`config.mk`:
```
export PLATFORM = ihp-sg13g2
export DESIGN_NAME = trigger_time_reader
export DESIGN_NICKNAME = d
export VERILOG_FILES = /design/src/rtl/trigger_time_reader.sv
export SDC_FILE = /design/constraint.sdc
export NUM_CORES = 1
export LEC_CHECK = 0
export ABC_AREA = 1
export BUFFER_PORTS_ARGS = -buffer_cell sg13g2_buf_2
export CAP_MARGIN = 40
export CORE_ASPECT_RATIO = 0.8
export CORE_MARGIN = 22
export CORE_UTILIZATION = 45
export DETAILED_ROUTE_END_ITERATION = 16
export PLACE_DENSITY = 0.66
export RECOVER_POWER = 100
export REMOVE_ABC_BUFFERS = 1
export SYNTH_ARGS = -nofsm -noshare
export SYNTH_HDL_FRONTEND = slang
export SYNTH_SLANG_ARGS = --single-unit
```
`constraint.sdc`:
```
create_clock -name clk -period 1.5 [get_ports clk]
set_clock_uncertainty 0.15 [all_clocks]
set_input_delay 0 -clock clk [delete_from_list [all_inputs] [get_ports clk]]
set_output_delay 0 -clock clk [all_outputs]
set_load 0.01 [all_outputs]
```
`src/rtl/trigger_time_reader.sv`:
```
// Host-side master for the triggerer serial shift-out port: raises DAT_ENA, toggles DAT_CLK and samples DAT_OUT MSB-first.
// Latency: 1 + 2*ENA_SETUP + 2*CLK_DIV*WORD_WIDTH clk per word; start is ignored while busy (no queueing).
module trigger_time_reader #(
  parameter int WORD_WIDTH  = 24,
  parameter int CLK_DIV     = 6,
  parameter int ENA_SETUP   = 4,
  parameter int SYNC_STAGES = 2
) (
  input  logic                  clk,
  input  logic                  rst,
  input  logic                  start,
  output logic                  busy,
  output logic [WORD_WIDTH-1:0] word,
  output logic                  word_valid,
  output logic                  dat_ena,
  output logic                  dat_clk,
  input  logic                  dat_in
);

  localparam int HP_MAX = (CLK_DIV > ENA_SETUP) ? CLK_DIV : ENA_SETUP;
  localparam int HP_W   = (HP_MAX > 1) ? $clog2(HP_MAX) : 1;
  localparam int BIT_W  = $clog2(WORD_WIDTH + 1);

  localparam logic [HP_W-1:0]  HP_SETUP = HP_W'(ENA_SETUP - 1);
  localparam logic [HP_W-1:0]  HP_DIV   = HP_W'(CLK_DIV - 1);
  localparam logic [BIT_W-1:0] BIT_LAST = BIT_W'(WORD_WIDTH);

  typedef enum logic [2:0] {
    S_IDLE,
    S_SETUP,
    S_LOW,
    S_HIGH,
    S_GAP
  } state_t;

  state_t                r_state;
  state_t                w_state_nxt;
  logic [HP_W-1:0]       r_hp_cnt;
  logic [HP_W-1:0]       w_hp_cnt_nxt;
  logic [BIT_W-1:0]      r_bit_cnt;
  logic [BIT_W-1:0]      w_bit_cnt_nxt;
  logic [WORD_WIDTH-1:0] r_shift;
  logic [WORD_WIDTH-1:0] w_shift_nxt;
  logic [WORD_WIDTH-1:0] r_word;
  logic [WORD_WIDTH-1:0] w_word_nxt;
  logic                  w_word_valid_nxt;
  logic                  r_word_valid;
  logic                  r_busy;
  logic                  r_dat_ena;
  logic                  r_dat_clk;
  logic [SYNC_STAGES-1:0] r_sync;
  logic                  w_dat_sync;
  logic                  w_hp_done;

  assign w_dat_sync = r_sync[SYNC_STAGES-1];
  assign w_hp_done  = (r_hp_cnt == '0);

  always_ff @(posedge clk) begin
    if (rst) begin
      r_sync <= '0;
    end else begin
      r_sync <= {r_sync[SYNC_STAGES-2:0], dat_in};
    end
  end

  // Every phase lasts (reload value + 1) cycles; the counter is reloaded on each state entry.
  always_comb begin
    w_state_nxt      = r_state;
    w_hp_cnt_nxt     = w_hp_done ? r_hp_cnt : (r_hp_cnt - HP_W'(1));
    w_bit_cnt_nxt    = r_bit_cnt;
    w_shift_nxt      = r_shift;
    w_word_nxt       = r_word;
    w_word_valid_nxt = 1'b0;
    case (r_state)
      S_IDLE: begin
        if (start) begin
          w_state_nxt   = S_SETUP;
          w_hp_cnt_nxt  = HP_SETUP;
          w_bit_cnt_nxt = '0;
          w_shift_nxt   = '0;
        end
      end
      S_SETUP: begin
        if (w_hp_done) begin
          w_state_nxt  = S_LOW;
          w_hp_cnt_nxt = HP_DIV;
        end
      end
      S_LOW: begin
        if (w_hp_done) begin
          w_state_nxt   = S_HIGH;
          w_hp_cnt_nxt  = HP_DIV;
          w_shift_nxt   = {r_shift[WORD_WIDTH-2:0], w_dat_sync};
          w_bit_cnt_nxt = r_bit_cnt + BIT_W'(1);
        end
      end
      S_HIGH: begin
        if (w_hp_done) begin
          if (r_bit_cnt < BIT_LAST) begin
            w_state_nxt  = S_LOW;
            w_hp_cnt_nxt = HP_DIV;
          end else begin
            w_state_nxt      = S_GAP;
            w_hp_cnt_nxt     = HP_SETUP;
            w_word_nxt       = r_shift;
            w_word_valid_nxt = 1'b1;
          end
        end
      end
      S_GAP: begin
        if (w_hp_done) begin
          w_state_nxt = S_IDLE;
        end
      end
      default: begin
        w_state_nxt = S_IDLE;
      end
    endcase
  end

  // Pin-level outputs are decoded from the next state so they change on the same edge as the FSM.
  always_ff @(posedge clk) begin
    if (rst) begin
      r_state      <= S_IDLE;
      r_hp_cnt     <= '0;
      r_bit_cnt    <= '0;
      r_shift      <= '0;
      r_word       <= '0;
      r_word_valid <= 1'b0;
      r_busy       <= 1'b0;
      r_dat_ena    <= 1'b0;
      r_dat_clk    <= 1'b0;
    end else begin
      r_state      <= w_state_nxt;
      r_hp_cnt     <= w_hp_cnt_nxt;
      r_bit_cnt    <= w_bit_cnt_nxt;
      r_shift      <= w_shift_nxt;
      r_word       <= w_word_nxt;
      r_word_valid <= w_word_valid_nxt;
      r_busy       <= (w_state_nxt != S_IDLE);
      r_dat_ena    <= (w_state_nxt == S_SETUP) || (w_state_nxt == S_LOW) ||
                      (w_state_nxt == S_HIGH);
      r_dat_clk    <= (w_state_nxt == S_HIGH);
    end
  end

  assign busy       = r_busy;
  assign word       = r_word;
  assign word_valid = r_word_valid;
  assign dat_ena    = r_dat_ena;
  assign dat_clk    = r_dat_clk;

endmodule

```
---- Yosys cells after proc, flatten, opt, wreduce, memory -nomap -nowiden ----
Cells that the tools add are included.
storage, ports and cells
  register bits after elaboration ......... 65
  input bits .............................. 4
  output and inout bits ................... 28
operators by class
  add/sub/neg operators ................... 2
  magnitude comparators ................... 1
  equality and inequality tests ........... 9
  muxes and demuxes ....................... 20
  bitwise gates (word level) .............. 3
  reductions and logical operators ........ 10
operators by type and width
  kind                 number
  $mux 24              2
  $pmux 24 s2          1
  $mux 3               11
  $pmux 3 s5           1
  $eq 3x2->1 const B   4
  $mux 5               2
  $pmux 5 s2           1
  $pmux 3 s3           1
  $eq 3x1->1 const B   2
  $logic_not 3->1      2
  $reduce_and 3->1     2
  $add 5x1->5 const B  1
  $lt 5x5->1 const B   1
  $ne 2x2->1 const B   2
  $eq 3x3->1 const B   1
  $not 1->1            3
  $reduce_bool 3->1    1
  $reduce_or 3->1      1
  $sub 3x1->3 const B  1
  $logic_or 1x1->1     2
  $reduce_bool 2->1    1
  $reduce_or 2->1      1
  $mux 1               1

---- Longest topological paths before layout ----
Gate-level depths: netlist of run 1.
  depth in word-level cells ............... 7
  depth in mapped cells ................... 8
  depth with buffers taken out ............ 7

---- Worst setup path before layout of run 1 ----
Ideal clock, no wire load.
  path type ............................... reg2reg
  start ................................... register r_hp_cnt[0]
  end ..................................... register r_word[10] (netlist: word[10])
  library setup time ...................... 0.123 ns
  data arrival time ....................... 0.814 ns
  setup slack ............................. 0.413 ns
  stages on the path, launching flop included .. 7
  buffers on the path ..................... 2
  period minus slack after synthesis ...... 1.087 ns
  path through ............................ dfrbpq_1 > nor3_1 > nand3_1 > buf_1 > buf_4 > o21ai_1 > a21oi_1
between the ends
  cells in the longest elaborated chain, start to end .. 2
ends and longest elaborated chain
  what                               line  RTL
  start, declared                    38    logic [HP_W-1:0] r_hp_cnt;
  start signal, assigned             135   r_hp_cnt <= w_hp_cnt_nxt;
  $logic_not 3->1                    56    assign w_hp_done = (r_hp_cnt == '0);
  $reduce_and 3->1 (no source line)  --
  end signal, assigned               138   r_word <= w_word_nxt;
  end, declared                      44    logic [WORD_WIDTH-1:0] r_word;
No other way between the ends.
A chain may end at the register's enable or synchronous reset.

---- Worst setup path after layout of run 1 ----
  start ................................... register r_state[1]
  end ..................................... register r_shift[12]
between the ends
  cells in the longest elaborated chain, start to end .. 3
  elaborated cells on any way between the ends .. 7
ends and longest elaborated chain
  what                                                                     line  RTL
  start, declared                                                          36    state_t r_state;
  start signal, assigned                                                   134   r_state <= w_state_nxt;
  $eq 3x2->1 / $logic_not 3->1 (equally long branches)                     74    case (r_state)
  $ne 2x2->1 (no source line) / $reduce_bool 2->1 (equally long branches)  --
  $reduce_and 3->1 (no source line)                                        --
  end signal, assigned                                                     137   r_shift <= w_shift_nxt;
  end, declared                                                            42    logic [WORD_WIDTH-1:0] r_shift;
Several ways; a longest one is shown, not always the timed one.

==> results.cfg, run 1 <==
[critical_path]
cp_num_buf_inv = 2
reg2reg_to = r_shift[12]
r2r_slack_ps = 130
startpoint_type = flop
path_max_fanout = 6
r2r_cells = 7
crit_path_max_incr_delay_ps = 240
worstReg2RegStart = r_state[1]
cp-end-kind = flop
cp_slowest_cell = dfrbpq_1
required_ps = 1550
worstPathCellList = nor2_1 -> nand2_1 -> nor2b_1 -> buf_2 -> buf_2 -> nand2_1 -> a21oi_1
cp_top_family = simple AND/OR/NAND/NOR gates
worstPathArrival_ps = 1420
critical_path_class = reg -> reg

[global_routing]
gr-usage-all-layers_pct = 5.23
antenna_found_initial = 0
grt-ovfl-total = 0
grt_pass1_vias = 2217
grt_first_pass_wirelength_mm = 13.3
grt_max_degree = 17

[min_path]
hp-start = rst
hold_depth = 3
min_to = r_hp_cnt[1]
hold_path.class = in -> reg

[timing]
tns_ps = 0
fmax_ghz = 0.732
rsz0062_at_grt = no
post-route-min-period_ps = 1370
worst_pin_slew_ps = 229
slew_headroom_pct = 90.9
setup_viol = 0
final-hold-violation-count = 0
finalCritPeriodShare_pct = 91.1
whs_ps = 105
drv_fanout = 1
slew_violations = 0

[floorplan]
die_x_um = 162
die_area_mm2 = 0.0225
coreArea_mm2 = 0.0107
ioPinCount = 32
rows = 24
die_h_um = 138
tap_cells = 0
start_util_pct = 47.1

[pwr]
power_frac_seq_pct = 60.4
pwr_density_cell_mw_per_mm2 = 636
combPwrFrac_pct = 6.4
p_switching_uw = 687
vdd_drop_max_mv = 17.8
internal_power_mw = 3.33
finalPower_mw = 4.02
swShare_pct = 17.1
power.leakage_nw = 293
pwr-share-clk_pct = 33.1

[final_layout]
nNetsFinal = 420
areaGrowthSynthToFinish_pct = 25.9
diodes = 0
drive_above_1_share_pct = 6.99
fin_util_pct = 59.3
layout.cells.non_filler = 429

[synthesis]
synth.cells.most_frequent = dfrbpq_1 (65), a21oi_1 (38), inv_1 (38), nand2_1 (29), nor2_1 (29)
yosysMostFrequentCell = dfrbpq_1
yosys_warnings = 1
yosys.area.top_type = dfrbpq_1
synth_area_mm2 = 0.00502
syn_inst = 288
ys_types = 19
synth_seq_area_share_pct = 63.4
syn_area_per_cell_um2 = 17.4
synth_seq_cells = 65
yosysTopAreaCellShare_pct = 63.4
synthFlopType = dfrbpq_1
synth_area_leaders = dfrbpq_1 (63%), a21oi_1 (6.9%), o21ai_1 (5.1%), nand2_1 (4.2%), nor2_1 (4.2%)

[place]
portBuffers = 31
gp_congestion = 0.469
dp.cells = 392
hpwl_mm = 6.06

[cts]
cts_buffer_depth = 2
cts.sinks = 65
htreeDepth = 4
cts_tree = done
insertion_delay_ps = 330
cts_buffers = 17
root_buffer = buf_4
clkTransAtPathRegs_ps = 30

[detailed_routing]
wl_per_cell_um = 18.4
routed_via_density = 4.96
drt_iter0_drc = 143
dr.pass1.iters = 4
metal2_length_mm = 4.52
wl_metal3_mm = 3.28
dr_total_vias = 2127
drt_wl_total_mm = 7.89
route.detailed.drc = 0
metal4_length_um = 90
ant_nets = 0

[run_status]
status = finished with violations
violations = fanout limit

[flow_run]
drv_cap = 0
## cells in the final DEF (no fill, tap or decap), types with 7 or more instances in the layout
| master | instances |
|---|---|
| inv_1 | 53 |
| a22oi_1 | 19 |
| a21oi_1 | 38 |
| nand3_1 | 7 |
| o21ai_1 | 28 |
| nand2_1 | 29 |
| dfrbpq_1 | 65 |
| buf_1 | 48 |
| tiehi | 65 |
| nor2_1 | 29 |
| buf_8 | 16 |
| buf_2 | 7 |
## timing repair
action	CTS	global route
setup endpoints to repair	0	5
setup buffers	0	0
gates resized for setup	0	2
hold buffers	5	0
endpoints found under the hold margin	25	0
## metrics by stage
step / worst slack [ps] / cell area [µm²]
CTS: 95.9 / 6370
detailed placement: 110 / 5810
finish: 133 / 6330
floorplan: -564 / 5320
global route: 1.64 / 6330
global placement: 133 / 5810
## metal layers
| layer | global-route usage, % | share of wire, % |
|---|---|---|
| Metal4 | 0 | 1.1 |
| Metal3 | 7.94 | 42 |
| Metal5 | 0 | 0 |
| Metal2 | 13.6 | 57 |
## sequential cells by signal (all words and copies together) (netlist names)
name / cells
r_hp_cnt: 3
r_state: 3
r_shift: 24
r_bit_cnt: 5
busy: 1
word_valid: 1
dat_clk: 1
dat_ena: 1
r_sync: 2
word: 24
## power by group through the flow
stage | sequential [mW] | clock (mW) | combinational [mW]
finish | 2.43 | 1.33 | 0.258
global route | 2.43 | 1.44 | 0.293
detailed placement | 2.45 | 0 | 0.246
global placement | 2.45 | 0 | 0.242
floorplan | 2.45 | 0 | 0.146
CTS | 2.43 | 1.37 | 0.259
## cells by family (layout without fill, tap and decap cells)
kind of cell / count (synthesis) / after routing / synth area share (%)
AOI/OAI and AO/OA: 87 / 87 / 16.6
buffers and inverters: 55 / 132 / 7.41
DFF: 65 / 65 / 63.4
other: 1 / 65 / 0.145
and+or+nand+nor: 80 / 80 / 12.5
## worst reg2reg max path, stage delays in order, from the launching register on
cell and delay [ps]:
dfrbpq_1 240, nor2_1 100, nand2_1 90, nor2b_1 240, buf_2 170, buf_2 110, nand2_1 70, a21oi_1 70
## worst max-delay path by stage
stage / depth (start not counted) / slack, ps / endpoint / start
CTS: 6 / 100 / word[19] / r_hp_cnt[0]
global route: 8 / 2 / r_shift[12] / r_hp_cnt[0]
floorplan: 4 / -560 / word[0] / r_hp_cnt[0]
detailed placement: 6 / 110 / word[19] / r_hp_cnt[0]
global placement: 6 / 130 / word[20] / r_hp_cnt[0]
finish: 7 / 130 / r_shift[12] / r_state[1]
## area by class of cell
class | instances | area, µm²
repair buffers | 62 | 523
inverters | 38 | 207
clock inverters | 15 | 81.6
flip-flops and latches | 65 | 3180
tie cells | 65 | 472
clock buffers | 17 | 392
fillers | 613 | 4340
multi-input cells | 167 | 1470
(Power assumes the default switching activity.)
==> inputs of run 2 (changes only) <==
--- a/config.mk
+++ b/config.mk
@@ -8,11 +8,13 @@
 export ABC_AREA = 1
 export BUFFER_PORTS_ARGS = -buffer_cell sg13g2_buf_2
 export CAP_MARGIN = 40
+export CELL_PAD_IN_SITES_DETAIL_PLACEMENT = 1
+export CELL_PAD_IN_SITES_GLOBAL_PLACEMENT = 1
 export CORE_ASPECT_RATIO = 0.8
 export CORE_MARGIN = 22
-export CORE_UTILIZATION = 45
+export CORE_UTILIZATION = 35
 export DETAILED_ROUTE_END_ITERATION = 16
-export PLACE_DENSITY = 0.66
+export PLACE_DENSITY_LB_ADDON = 0.1
 export RECOVER_POWER = 100
 export REMOVE_ABC_BUFFERS = 1
 export SYNTH_ARGS = -nofsm -noshare
==> run 2 against run 1 <==
  * The run still ends with fanout limit unresolved
  * Setup slack improved by 18 ps
  * Wire length rose by 9.9%
  * Via count is 0.75% higher
  * Register-to-register slack better by 20 ps
  * Sequential power about the same
  * Sequential share of layout area is essentially flat
  * Worst hold slack worse by 63 ps
  * Critical path type unchanged
  * Highest routed layer unchanged
==> results.cfg, run 2 (synthesis gave the netlist of run 1 again) <==
[critical_path]
worstPathArrival_ps = 1400
r2r_cells = 7
reg2reg_to = r_shift[21]
crit_path_max_incr_delay_ps = 220
path_max_fanout = 8
worstPathCellList = nor2_1 -> nand2_1 -> nor2_2 -> buf_1 -> buf_1 -> a22oi_1 -> nor2_1
worstReg2RegStart = r_state[0]
r2r_slack_ps = 150
startpoint_type = flop
cp-end-kind = flop
cp_slowest_cell = dfrbpq_1
required_ps = 1560
critical_path_class = reg -> reg

[min_path]
hold_path.class = in -> reg
hp-start = dat_in
hold_depth = 3
min_to = r_sync[0]

[detailed_routing]
drt_wl_total_mm = 8.67
dr_total_vias = 2143
drt_iter0_drc = 47
ant_nets = 0
wl_per_cell_um = 20.2
routed_via_density = 5.00
route.detailed.drc = 0
metal4_length_um = 42
wl_metal3_mm = 4.14
metal2_length_mm = 4.49
dr.pass1.iters = 4

[final_layout]
most-common-layout-cells = dfrbpq_1 (65), tiehi (65), inv_1 (53)
nNetsFinal = 420
diodes = 0
areaGrowthSynthToFinish_pct = 25.9
n_fill_cell = 986
drive_above_1_share_pct = 6.53
layout.cells.non_filler = 429

[cts]
insertion_delay_ps = 330
cts_buffers = 17
cts_setup_buffers = 0
cts_tree = done
cts_buffer_depth = 2
htreeDepth = 4
cts.sinks = 65
clkTransAtPathRegs_ps = 30
root_buffer = buf_4

[pwr]
internal_power_mw = 3.34
pwr_density_cell_mw_per_mm2 = 641
pwr-share-clk_pct = 33.5
swShare_pct = 17.7
combPwrFrac_pct = 6.5
power_frac_seq_pct = 60.0
power.leakage_nw = 475
p_switching_uw = 717
vdd_drop_max_mv = 3.56

[floorplan]
start_util_pct = 35.6
die_h_um = 151
tap_cells = 0
ioPinCount = 32
die_x_um = 178
rows = 28
die_area_mm2 = 0.0269
coreArea_mm2 = 0.0141

[timing]
slew_violations = 0
slew_headroom_pct = 91.2
rsz0062_at_grt = no
setup_viol = 0
worst_pin_slew_ps = 222
whs_ps = 42.0
drv_fanout = 1
finalCritPeriodShare_pct = 89.9
tns_ps = 0
final-hold-violation-count = 0
post-route-min-period_ps = 1350
fmax_ghz = 0.742

[place]
gp_congestion = 0.474
dp.cells = 393
portBuffers = 31
hpwl_mm = 6.61

[global_routing]
grt_first_pass_wirelength_mm = 14.7
gr-usage-all-layers_pct = 4.89
grt_max_degree = 17
grt-ovfl-total = 0
grt_pass1_vias = 2458
antenna_found_initial = 0

[flow_run]
drv_cap = 0

[run_status]
status = finished with violations
violations = fanout limit
## run 2: cell count changes in the layout (fill, tap and decap cells not counted)
cell	before	now
buf_1	48	51
buf_8	16	17
buf_2	7	5
dlygate4sd3_1	5	4
buf_4	3	2
## run 2: critical path: cells and delay by family, from the launching register on
family | cells | cell delay [ps]
buf+inv | 2 | 390
simple gates | 4 | 320
flops | 1 | 220
compound gates | 1 | 130
## run 2: area by class of cell
cell class                 count  area (µm²)  share of cell area (%)
clock inverter                15        81.6                    1.29
clock buffer                  17         392                    6.20
timing repair buffer          62         519                    8.21
inverter                      38         207                    3.27
sequential                    65        3180                    50.4
multi-input combinational    167        1470                    23.2
tie                           65         472                    7.46
## run 2: how the worst max path moves through the flow
stage	slack [ps]	start	to	depth (start not counted)
2_1_floorplan	-560	r_hp_cnt[0]	word[0]	4
3_3_place_gp	120	r_hp_cnt[0]	word[18]	6
3_5_place_dp	100	r_hp_cnt[0]	word[14]	6
4_1_cts	100	r_hp_cnt[0]	word[14]	6
5_1_grt	20	r_state[2]	r_shift[15]	7
6_report	150	r_state[0]	r_shift[21]	7
## run 2: repair_timing
action                                  CTS  global route
resized for setup                         0             1
hold endpoints to repair                 17             0
endpoints found under the setup margin    0            12
hold buffers                              4             0
## run 2: per-layer routing
layer	GRT usage, %	part of all wire, %
Metal3	8.41	48
Metal5	0	0
Metal4	0	0.48
Metal2	11.6	52
## run 2: through the flow
| step | power [mW] | worst slack, ps | instance area, µm² | utilization [%] |
|---|---|---|---|---|
| after floorplan | 2.60 | -564 | 5320 | - |
| after global placement | 2.72 | 122 | 5850 | 41.4 |
| after detailed placement | 2.72 | 103 | 5850 | 41.4 |
| after CTS | 4.11 | 95.4 | 6380 | 45.2 |
| after global routing | 4.21 | 17.4 | 6320 | 44.8 |
| final | 4.05 | 152 | 6320 | 44.8 |
## run 2: power by group through the flow
stage / sequential, mW / clock [mW] / combinational [mW]
finish: 2.43 / 1.36 / 0.264
floorplan: 2.45 / 0 / 0.146
detailed placement: 2.45 / 0 / 0.269
global route: 2.43 / 1.47 / 0.307
CTS: 2.43 / 1.40 / 0.281
global placement: 2.45 / 0 / 0.270
==> inputs of run 3 (changes only) <==
==> constraint.sdc (replaced) <==
create_clock -name clk -period 1.5 [get_ports clk]
set_clock_uncertainty 0.15 [all_clocks]
set_input_delay 0.3 -clock clk [delete_from_list [all_inputs] [get_ports clk]]
set_output_delay 0.3 -clock clk [all_outputs]
set_load 0.01 [all_outputs]
==> run 3 against run 2 <==
  * The flow still finishes with violations (fanout limit)
  * Final cell count increased by 1.4%
  * Maximum frequency is 0.31% higher
  * First-iteration DRC count grew 81%
  * Worst hold slack gained 70 ps
  * Critical path type unchanged
  * Largest power group unchanged
==> results.cfg, run 3 (synthesis gave the netlist of run 1 again) <==
[final_layout]
most-common-layout-cells = dfrbpq_1 (65), tiehi (65), buf_1 (56)
fin_util_pct = 45.0
diodes = 0
n_fill_cell = 995
drive_above_1_share_pct = 6.90
areaGrowthSynthToFinish_pct = 26.5
nNetsFinal = 426

[critical_path]
required_ps = 1550
startpoint_type = flop
crit_path_frequent_cell = nand2_1
cp-end-kind = flop
path_max_fanout = 8
reg2reg_to = r_shift[22]
worstPathArrival_ps = 1390
critical_path_depth = 7
worstReg2RegStart = r_state[0]
critical_path_class = reg -> reg
r2r_cells = 7
cp_num_buf_inv = 2
cp_slowest_cell = dfrbpq_1
r2r_slack_ps = 160
crit_path_max_incr_delay_ps = 240
worstPathCellList = nor2_1 -> nand2_1 -> nor2b_1 -> buf_8 -> buf_1 -> nand2_1 -> a21oi_1
cp_top_family = simple AND/OR/NAND/NOR gates

[min_path]
hold_depth = 1
hold_path.class = reg -> reg
hp-start = r_sync[0]
min_to = r_sync[1]

[floorplan]
die_x_um = 178
ioPinCount = 32
coreArea_mm2 = 0.0141
rows = 28
die_h_um = 151
start_util_pct = 35.6
die_area_mm2 = 0.0269
tap_cells = 0

[run_status]
violations = fanout limit
status = finished with violations

[timing]
drv_fanout = 1
setup_viol = 0
finalCritPeriodShare_pct = 89.6
worst_pin_slew_ps = 209
final-hold-violation-count = 0
fmax_ghz = 0.744
rsz0062_at_grt = no
slew_headroom_pct = 91.6
slew_violations = 0
post-route-min-period_ps = 1340

[global_routing]
grt_pass1_vias = 2416
grt_max_degree = 17
grt-ovfl-total = 0
grt_first_pass_wirelength_mm = 14.5
gr-usage-all-layers_pct = 4.89
antenna_found_initial = 0

[cts]
clkTransAtPathRegs_ps = 30
cts_setup_buffers = 0
cts_buffers = 17
cts_tree = done
root_buffer = buf_4
htreeDepth = 4
cts.sinks = 65
cts_buffer_depth = 2
insertion_delay_ps = 330

[detailed_routing]
route.detailed.drc = 0
ant_nets = 0
dr.pass1.iters = 4
wl_per_cell_um = 20.4
dr_total_vias = 2133
routed_via_density = 4.90
drt_iter0_drc = 85
drt_wl_total_mm = 8.89

[place]
hpwl_mm = 6.84
portBuffers = 31
gp_congestion = 0.474

[pwr]
vdd_drop_max_mv = 5.53
finalPower_mw = 4.05
power.leakage_nw = 472
pwr_density_cell_mw_per_mm2 = 637

[flow_run]
drv_cap = 0
-- run 3: changes by cell type in the layout (fill, tap and decap cells not counted), sizes merged --
cell         before  now
buf              75   83
dlygate4sd3       4    2
-- run 3: worst max-delay path by stage --
stage	slack [ps]	startpoint	to
after detailed placement	140	start	busy
after CTS	130	r_state[0]	word[0]
after global placement	180	start	busy
after global routing	10	r_state[1]	word[0]
after floorplan	-560	r_hp_cnt[0]	word[0]
final	160	r_state[0]	r_shift[22]
-- run 3: repair_timing --
item | CTS | global route
hold endpoints to repair | 2 | 0
hold buffers | 2 | 0
setup endpoints to repair | 0 | 6
gates resized for setup | 0 | 2
-- run 3: cell type report --
cell class | count | area, µm² | share of cell area, %
Multi-Input combinational cell | 167 | 1460 | 23.0
Clock buffer | 17 | 392 | 6.17
Sequential cell | 65 | 3180 | 50.1
Tie cell | 65 | 472 | 7.42
Clock inverter | 15 | 81.6 | 1.28
Inverter | 38 | 207 | 3.26
Timing Repair Buffer | 68 | 559 | 8.79
-- run 3: per-layer routing --
layer,wire [µm],GRT usage [%],vias to the layer above
Metal5,0,0,-
Metal3,4080,8.36,6
Metal2,4780,11.6,907
Metal4,21,0,0
Metal1,-,-,1220
-- run 3: power breakdown --
part | internal [mW] | switching (mW)
registers | 2.41 | 0.0231
logic | 0.0925 | 0.172
clock network | 0.833 | 0.521
total | 3.33 | 0.716
-- run 3: metrics by stage --
| step | area [µm²] | setup slack, ps | std cells | hold slack (ps) | TNS, ps |
|---|---|---|---|---|---|
| floorplan | 5320 | -564 | 335 | 93.2 | -16110 |
| global placement | 5900 | 182 | 401 | 98.4 | 0 |
| detailed placement | 5900 | 136 | 401 | 103 | 0 |
| CTS | 6410 | 128 | 435 | 113 | 0 |
| global route | 6350 | 12.4 | 435 | 124 | 0 |
| finish | 6350 | 156 | 435 | 112 | 0 |
